==> config.mk <==
export PLATFORM = ihp-sg13g2
export DESIGN_NAME = clock_display_scan
export DESIGN_NICKNAME = d
export VERILOG_FILES = /design/src/rtl/clock_display_scan.sv
export SDC_FILE = /design/constraint.sdc
export NUM_CORES = 1
export LEC_CHECK = 0
export BUFFER_PORTS_ARGS = -buffer_cell sg13g2_buf_2
export CAP_MARGIN = 20
export CORE_ASPECT_RATIO = 1.25
export CORE_MARGIN = 20
export CORE_UTILIZATION = 52
export DETAILED_ROUTE_END_ITERATION = 10
export PLACE_DENSITY_LB_ADDON = 0.15
export RECOVER_POWER = 25
export SYNTH_ARGS = -nofsm -noshare
export SYNTH_HDL_FRONTEND = slang
export SYNTH_SLANG_ARGS = --single-unit
==> constraint.sdc <==
create_clock -name clk -period 1.85 [get_ports clk]
set_input_delay 0.185 -clock clk [delete_from_list [all_inputs] [get_ports clk]]
set_output_delay 0.185 -clock clk [all_outputs]
set_load 0.1 [all_outputs]
==> src/rtl/clock_display_scan.sv <==
// Six-digit multiplexed 7-segment driver for the alarm clock: per-frame snapshot, leading-zero
// blanking, colon on S0 parity and whole-display flashing while the alarm is active.
module clock_display_scan #(
  parameter int SCAN_DIV     = 1000,
  parameter int BLINK_FRAMES = 64,
  parameter int BLANK_LZ     = 1,
  parameter int ACT_LOW      = 1
) (
  input  logic       clk,
  input  logic       reset,
  input  logic       en,
  input  logic [1:0] H_in1,
  input  logic [3:0] H_in0,
  input  logic [2:0] M_in1,
  input  logic [3:0] M_in0,
  input  logic [2:0] S_in1,
  input  logic [3:0] S_in0,
  input  logic       alarm,
  output logic [5:0] an,
  output logic [6:0] seg,
  output logic       dp
);
  localparam int   PW  = $clog2(SCAN_DIV);
  localparam int   FW  = (BLINK_FRAMES > 1) ? $clog2(BLINK_FRAMES) : 1;
  localparam logic INV = (ACT_LOW != 0);

  logic [PW-1:0] prescaler;
  logic [2:0]    idx, idx_n;
  logic [FW-1:0] frame_cnt, frame_cnt_n;
  logic          phase, phase_n;
  logic [1:0]    s_h1, n_h1;
  logic [3:0]    s_h0, n_h0, s_m0, n_m0, s_s0, n_s0;
  logic [2:0]    s_m1, n_m1, s_s1, n_s1;
  logic          s_alarm, n_alarm;
  logic          tick, wrap, dark, dp_hi;
  logic [3:0]    digit;
  logic [5:0]    an_hi;
  logic [6:0]    seg_hi;

  function automatic logic [6:0] dec7(input logic [3:0] d);
    case (d)
      4'd0:    dec7 = 7'b0111111;
      4'd1:    dec7 = 7'b0000110;
      4'd2:    dec7 = 7'b1011011;
      4'd3:    dec7 = 7'b1001111;
      4'd4:    dec7 = 7'b1100110;
      4'd5:    dec7 = 7'b1101101;
      4'd6:    dec7 = 7'b1111101;
      4'd7:    dec7 = 7'b0000111;
      4'd8:    dec7 = 7'b1111111;
      4'd9:    dec7 = 7'b1101111;
      default: dec7 = 7'b1000000;
    endcase
  endfunction

  // Everything the outputs need on a tick edge is computed from next-state values, so the
  // slot shown on the wrapping edge already uses the freshly loaded snapshot and phase.
  always_comb begin
    tick  = (prescaler == PW'(SCAN_DIV - 1));
    wrap  = tick && (idx == 3'd5);
    idx_n = idx;
    if (tick) idx_n = (idx == 3'd5) ? 3'd0 : idx + 3'd1;

    n_h1 = s_h1; n_h0 = s_h0; n_m1 = s_m1; n_m0 = s_m0;
    n_s1 = s_s1; n_s0 = s_s0; n_alarm = s_alarm;
    if (wrap) begin
      n_h1 = H_in1; n_h0 = H_in0; n_m1 = M_in1; n_m0 = M_in0;
      n_s1 = S_in1; n_s0 = S_in0; n_alarm = alarm;
    end

    frame_cnt_n = frame_cnt;
    phase_n     = phase;
    if (wrap) begin
      if (!alarm) begin
        frame_cnt_n = '0;
        phase_n     = 1'b0;
      end else if (s_alarm) begin
        if (frame_cnt == FW'(BLINK_FRAMES - 1)) begin
          frame_cnt_n = '0;
          phase_n     = ~phase;
        end else begin
          frame_cnt_n = frame_cnt + 1'b1;
        end
      end
    end

    case (idx_n)
      3'd0:    digit = n_s0;
      3'd1:    digit = {1'b0, n_s1};
      3'd2:    digit = n_m0;
      3'd3:    digit = {1'b0, n_m1};
      3'd4:    digit = n_h0;
      default: digit = {2'b00, n_h1};
    endcase
    seg_hi = dec7(digit);
    an_hi  = 6'b000001 << idx_n;
    dp_hi  = ((idx_n == 3'd2) || (idx_n == 3'd4)) && !n_s0[0];
    dark   = ((idx_n == 3'd5) && (BLANK_LZ != 0) && (n_h1 == 2'd0)) || (n_alarm && phase_n);
  end

  always_ff @(posedge clk or negedge reset) begin
    if (!reset) begin
      prescaler <= '0;
      idx       <= 3'd5;
      frame_cnt <= '0;
      phase     <= 1'b0;
      s_h1 <= '0; s_h0 <= '0; s_m1 <= '0; s_m0 <= '0;
      s_s1 <= '0; s_s0 <= '0; s_alarm <= 1'b0;
      an  <= {6{INV}};
      seg <= {7{INV}};
      dp  <= INV;
    end else begin
      prescaler <= tick ? '0 : prescaler + 1'b1;
      idx       <= idx_n;
      frame_cnt <= frame_cnt_n;
      phase     <= phase_n;
      s_h1 <= n_h1; s_h0 <= n_h0; s_m1 <= n_m1; s_m0 <= n_m0;
      s_s1 <= n_s1; s_s0 <= n_s0; s_alarm <= n_alarm;
      if (!en || (tick && dark)) begin
        an  <= {6{INV}};
        seg <= {7{INV}};
        dp  <= INV;
      end else if (tick) begin
        an  <= an_hi ^ {6{INV}};
        seg <= seg_hi ^ {7{INV}};
        dp  <= dp_hi ^ INV;
      end
    end
  end
endmodule

==> results of run 1 <==
==> layout make-up <==
| cell class | count | area [um^2] |
|---|---|---|
| Fill cell | 546 | 3860 |
| Sequential cell | 55 | 2700 |
| Multi-Input combinational cell | 219 | 2350 |
| Timing Repair Buffer | 85 | 702 |
| Inverter | 26 | 142 |
| Clock buffer | 9 | 131 |
| Clock inverter | 1 | 5.44 |
==> worst max path at each step <==
| stage | cells after the start | startpoint | slack (ns) | end |
|---|---|---|---|---|
| floorplan | 11 | prescaler[0] | 0.09 | seg[0] |
| global placement | 10 | prescaler[0] | 0.11 | seg[1] |
| detailed placement | 11 | prescaler[0] | 0.07 | seg[3] |
| CTS | 11 | prescaler[0] | 0.05 | seg[3] |
| global route | 11 | prescaler[5] | -0.04 | seg[3] |
| finish | 11 | prescaler[5] | 0.08 | seg[3] |
==> state kept, by name, summed over array words and instances (netlist names) <==
name       count
s_s0           4
s_alarm        1
s_m1           3
dp             1
s_m0           4
s_s1           3
idx            3
an             6
phase          1
seg            7
s_h0           4
frame_cnt      6
prescaler     10
s_h1           2
==> cells in the mapped netlist <==
master     n
a21o_1    11
a21oi_1   10
a21oi_2    1
a221oi_1   5
a22oi_1   10
and2_1     6
and3_1     4
and4_1     1
buf_1      9
buf_2      5
buf_4      2
dfrbpq_1  55
inv_1     26
mux2_1    23
nand2_1   35
nand2_2    1
nand2b_1   4
nand3_1   19
nand3b_1   5
nand4_1    6
nor2_1    16
nor2_2     1
nor2b_1    3
nor3_1     6
nor3_2     1
nor4_1     2
nor4_2     1
o21ai_1   31
or2_1      4
or3_1      2
or4_1      1
xnor2_1    5
xor2_1     5
==> cell families after synthesis <==
group,after synthesis,share of synthesized area [%]
buf+inv,42,5.29
xor+xnor,10,2.73
mux,23,7.86
compound gates,68,13.3
simple gates,118,20.1
flops,55,50.7
==> where the power goes <==
group	switching [uW]	total, uW	internal [uW]
sequential	0	1570	1570
clock	244	425	181
combinational	25.5	42.1	16.6
total	270	2040	1770
==> layer usage <==
layer | share of wire [%] | wire length [um]
Metal5 | 0 | 0
Metal4 | 4.7 | 442
Metal3 | 40 | 3820
Metal2 | 55 | 5180
==> worst max-delay path: cells and delay by family, from the launching register on <==
kind	cells	cell delay [ns]
flops	1	0.21
compound gates	3	0.38
buf+inv	3	0.41
simple gates	5	0.64
==> metrics by stage <==
stage	worst slack [ns]	TNS, ns	cell area, um^2
floorplan	0.0922	0	5310
global placement	0.114	0	5800
detailed placement	0.0656	0	5800
CTS	0.0525	0	5940
global route	-0.0386	-0.110	6030
finish	0.0790	0	6030
==> what timing repair did <==
action | CTS | global route
setup buffers | 0 | 9
endpoints found under the setup margin | 0 | 7
gates resized for setup | 0 | 12
==> metrics.cfg, run 1 <==
[cts]
cts_tree=built
ctsHoldBuffers=0
clkTransAtPathRegs_ns=0.05
clkSinkCount=55
root_buffer=buf_4
h-tree-depth=3
numCtsBuffers=9
clk_latency_ns=0.24
cts_buffer_depth=2

[min_path]
holdPathEnd=s_m1[1]
holdPathStages=3
holdCritStartpoint=M_in1[1]
hold_class=in -> reg

[global_routing]
grt_pass1_wl_mm=15.3
grt_pass1_vias=2538
grt_start_max_net_pins=9
overflow=0
grt_use_metal2_pct=18.3
grt_util_all_layers_pct=6.80
metal3_usage_pct=9.84
grtUsagemetal4_pct=0.190
grt-busiest-layer=Metal2
antenna_found_initial=0

[layout]
final_common_cell=dfrbpq_1
drive_gt1_share_pct=16.2
final_cell_mix=52 x dfrbpq_1, 43 x buf_2, 41 x buf_1
fin_cells=395
final_nets=420
antenna_cells=0
finalCoreUtilization_pct=61.0
syn2layout_area_growth_pct=13.6

[worst_setup_path]
r2r_slack_ns=0.08
worst_ep_arrival_time_ns=1.88
r2r-end=seg[3]
critPathKind=reg -> reg
crit_top_cell=o21ai_1
startpoint_type=register
critPathRequiredTime_ns=1.96
cp_max_fo=7
ff2ff_path_depth=11
reg2reg_from=prescaler[5]
worst_setup_path_end_kind=register
cpPeakStageDelay_ns=0.21
cpMaxStageDelayCell=dfrbpq_2
crit_chain=nand3b_1, buf_2, nor4_2, buf_4, nand2_1, and3_1, a221oi_1, buf_1, and2_1, o21ai_1, o21ai_1

[sta]
tightest_slew_ns=0.239
rsz0062_at_grt=true
timing.fmax_ghz=0.565
hold_ws_ns=0.116
clock_skew_ns=0.00805
setup_violations=0
hold_viol_final=0
finalCriticalPeriod_ns=1.77
drv_fanout=0
slew_headroom_pct=90.5
slew_violations=0
fin_crit_sh_pct=95.7

[floorplan]
tapCellCount=0
die_w_um=130
io_pins=38
fp-row-count=29
start_util_pct=53.7
die_h_um=153
core_area_um2=9890
die-area_um2=20000

[logic_synthesis]
yosysWarnings=1
synth_area_leaders=dfrbpq_1 51%, mux2_1 7.9%, o21ai_1 5.3%
ys_seq_area_share_pct=50.7
ys_ff_latch=55
syn_area_um2=5310
ys_types=33
postSynthCellCount=316
syn_nets=340
netlist.area_leader.share_pct=50.7
synth_area_per_cell_um2=16.8
yosysTopAreaCell=dfrbpq_1

[drt]
drtIter0Drc=104
final_antenna_net_count=0
drc=0
routedWlPerCell_um=23.9
first_pass_iters=4
num_vias=2464
wirelength_mm=9.44
avgViaCountPerCell=6.24

[place]
dp_cells=376
numPortBuffers=37
dpl.hpwl_mm=7.39
gp_congestion=0.511

[run]
drv_cap=0

[power]
vdd_drop_max_mv=2.16
power.leakage_uw=0.265
power_density_nw_per_um2=338
power_uw=2040

[outcome]
status=finished, final reports clean

No activity file was read; power rests on OpenSTA's default activity.
==> inputs of run 2 (changes only) <==
Settings changed: CORE_UTILIZATION 52 to 40, MAX_ROUTING_LAYER set to Metal4.
==> run 2 against run 1 <==
  * Worst setup slack better by 0.011 ns
  * Critical path depth up 1
  * Sequential share of layout area down 1.2 points
  * Hold slack better by 0.0069 ns
  * Cell area up 2.9%
  * Total power up 0.30%
  * Clock power up 2%
  * Non-clock buffer count up 16
  * Final cell count up 4.1%
  * Critical endpoint is now seg[1]
  * Largest cell class unchanged
  * Highest routed layer unchanged
==> metrics.cfg, run 2 (synthesis results as in run 1) <==
[outcome]
status=finished, final reports clean  ; unchanged

[sta]
slew_headroom_pct=90.9  ; was 90.5%
drv_fanout=0  ; unchanged
rsz0062_at_grt=true  ; unchanged
hold_viol_final=0  ; unchanged
fin_crit_sh_pct=95.1  ; was 95.7%
slew_violations=0  ; unchanged
finalCriticalPeriod_ns=1.76  ; was 1.77 ns
timing.fmax_ghz=0.568  ; was 0.565 GHz
setup_violations=0  ; unchanged
tns_ns=0  ; unchanged
tightest_slew_ns=0.228  ; was 0.239 ns
clock_skew_ns=0.00539  ; was 0.00805 ns

[power]
power_frac_seq_pct=76.8  ; was 77.1%
swShare_pct=13.5  ; was 13.2%
power.leakage_uw=0.436  ; was 0.265 uW
power_density_nw_per_um2=330  ; was 338 nW/um^2
p_clk_share_pct=21.1  ; was 20.8%
vdd_drop_max_mv=2.45  ; was 2.16 mV
p_int_uw=1770  ; about the same
combPwrFrac_pct=2.0  ; was 2.1%
power_switching_uw=277  ; was 270 uW

[cts]
root_buffer=buf_4  ; unchanged
clk_latency_ns=0.24  ; about the same
clkTransAtPathRegs_ns=0.05  ; about the same
cts_buffer_depth=2  ; unchanged
numCtsBuffers=9  ; unchanged
h-tree-depth=3  ; unchanged
ctsHoldBuffers=0  ; unchanged
clkSinkCount=55  ; unchanged
cts_tree=built  ; unchanged

[layout]
drive_gt1_share_pct=18.7  ; was 16.2%
reg_top3=prescaler: 10 flops, seg: 7 flops  ; unchanged
final_cell_area_um2=6210  ; was 6030 um^2
final_nets=436  ; was 420
syn2layout_area_growth_pct=16.9  ; was 13.6%
final_common_cell=buf_1  ; was dfrbpq_1
largest_register=prescaler  ; unchanged
largest_reg_flops=10  ; unchanged
antenna_cells=0  ; unchanged
final_cell_mix=51 x buf_1, 50 x dfrbpq_1, 47 x buf_2  ; was 52 x dfrbpq_1, 43 x buf_2, 41 x buf_1

[drt]
wirelength_mm=9.87  ; was 9.44 mm
final_antenna_net_count=0  ; unchanged
routedWlPerCell_um=24.0  ; was 23.9 um
drtIter0Drc=94  ; was 104
num_vias=2441  ; was 2464
first_pass_iters=4  ; unchanged
avgViaCountPerCell=5.94  ; was 6.24
drc=0  ; unchanged

[floorplan]
io_pins=38  ; unchanged
fp-row-count=33  ; was 29
die-area_um2=24200  ; was 20000 um^2
tapCellCount=0  ; unchanged
core_area_um2=12800  ; was 9890 um^2
start_util_pct=41.5  ; was 53.7%
die_w_um=143  ; was 130 um
die_h_um=169  ; was 153 um

[worst_setup_path]
worst_setup_path_end_kind=register  ; unchanged
startpoint_type=register  ; unchanged
worst_ep_arrival_time_ns=1.88  ; about the same
critPathRequiredTime_ns=1.97  ; was 1.96 ns
r2r_slack_ns=0.09  ; was 0.08 ns
cp_max_fo=7  ; unchanged
critPathKind=reg -> reg  ; unchanged

[place]
numPortBuffers=37  ; unchanged
dpl.hpwl_mm=7.71  ; was 7.39 mm
gp_congestion=0.577  ; was 0.511
dpl_cell_area_um2=5840  ; was 5800 um^2

[global_routing]
grt_util_all_layers_pct=7.96  ; was 6.80%
grt_pass1_wl_mm=15.5  ; was 15.3 mm
grt_start_max_net_pins=9  ; unchanged
antenna_found_initial=0  ; unchanged
overflow=0  ; unchanged
grt_pass1_vias=2497  ; was 2538

[run]
drv_cap=0  ; unchanged

[min_path]
hold_class=in -> reg  ; unchanged

-- run 2: metrics by stage --
stage / hold slack (ns) / utilization [%] / total power (uW) / cells / worst slack, ns
2_1_floorplan: 0.262 / - / 1600 / 316 / 0.0922
3_3_place_gp: 0.274 / 45.6 / 1640 / 380 / 0.000853
6_report: 0.123 / 48.5 / 2050 / 411 / 0.0901
5_1_grt: 0.0994 / 48.5 / 2100 / 411 / -0.0674
4_1_cts: 0.112 / 46.8 / 2060 / 392 / 0.0224
3_5_place_dp: 0.278 / 45.6 / 1640 / 380 / -0.0329
-- run 2: critical path, stage by stage, from the launching register on --
cell and delay, ns:
dfrbpq_2 0.20, nand3b_1 0.13, buf_2 0.12, nor4_2 0.23
buf_2 0.18, nor2_1 0.06, o21ai_1 0.15, a221oi_1 0.11
buf_2 0.13, buf_1 0.08, o21ai_1 0.09, a22oi_1 0.07
o21ai_1 0.09
-- run 2: layer usage --
metal	track usage, %	wire, um	vias up
Metal2	15.2	5710	1083
Metal1	-	-	1330
Metal5	-	0	-
Metal3	8.56	4060	28
Metal4	0	103	0
-- run 2: power by group through the flow --
stage               clock network [uW]  logic [uW]  registers, uW
floorplan                            0        4.59           1600
global placement                     0        43.5           1600
detailed placement                   0        43.4           1600
CTS                                447        43.5           1570
global route                       486        47.0           1570
finish                             433        42.0           1570
-- run 2: area by class of cell --
class	instances	area [um^2]
clock buffers	9	131
multi-input cells	219	2370
clock inverters	1	5.44
inverters	26	142
repair buffers	101	858
fillers	776	6600
flip-flops and latches	55	2700
-- run 2: path summary, 6_finish.rpt --
check | startpoint | to | cells past startpoint
setup / recovery | prescaler[5] | seg[1] | 12
hold / removal | M_in1[1] | s_m1[1] | 3
setup reg to reg | prescaler[5] | seg[1] | 12
hold reg to reg | seg[4] | seg[4] | 2
max in group asynchronous | reset | s_s0[3] | 3
min in group asynchronous | reset | s_s1[0] | 1
-- run 2: timing repair --
item,4_1_cts,5_1_grt
pin swaps,2,20
setup endpoints to repair,5,26
resized for setup,0,19
setup buffers,2,19
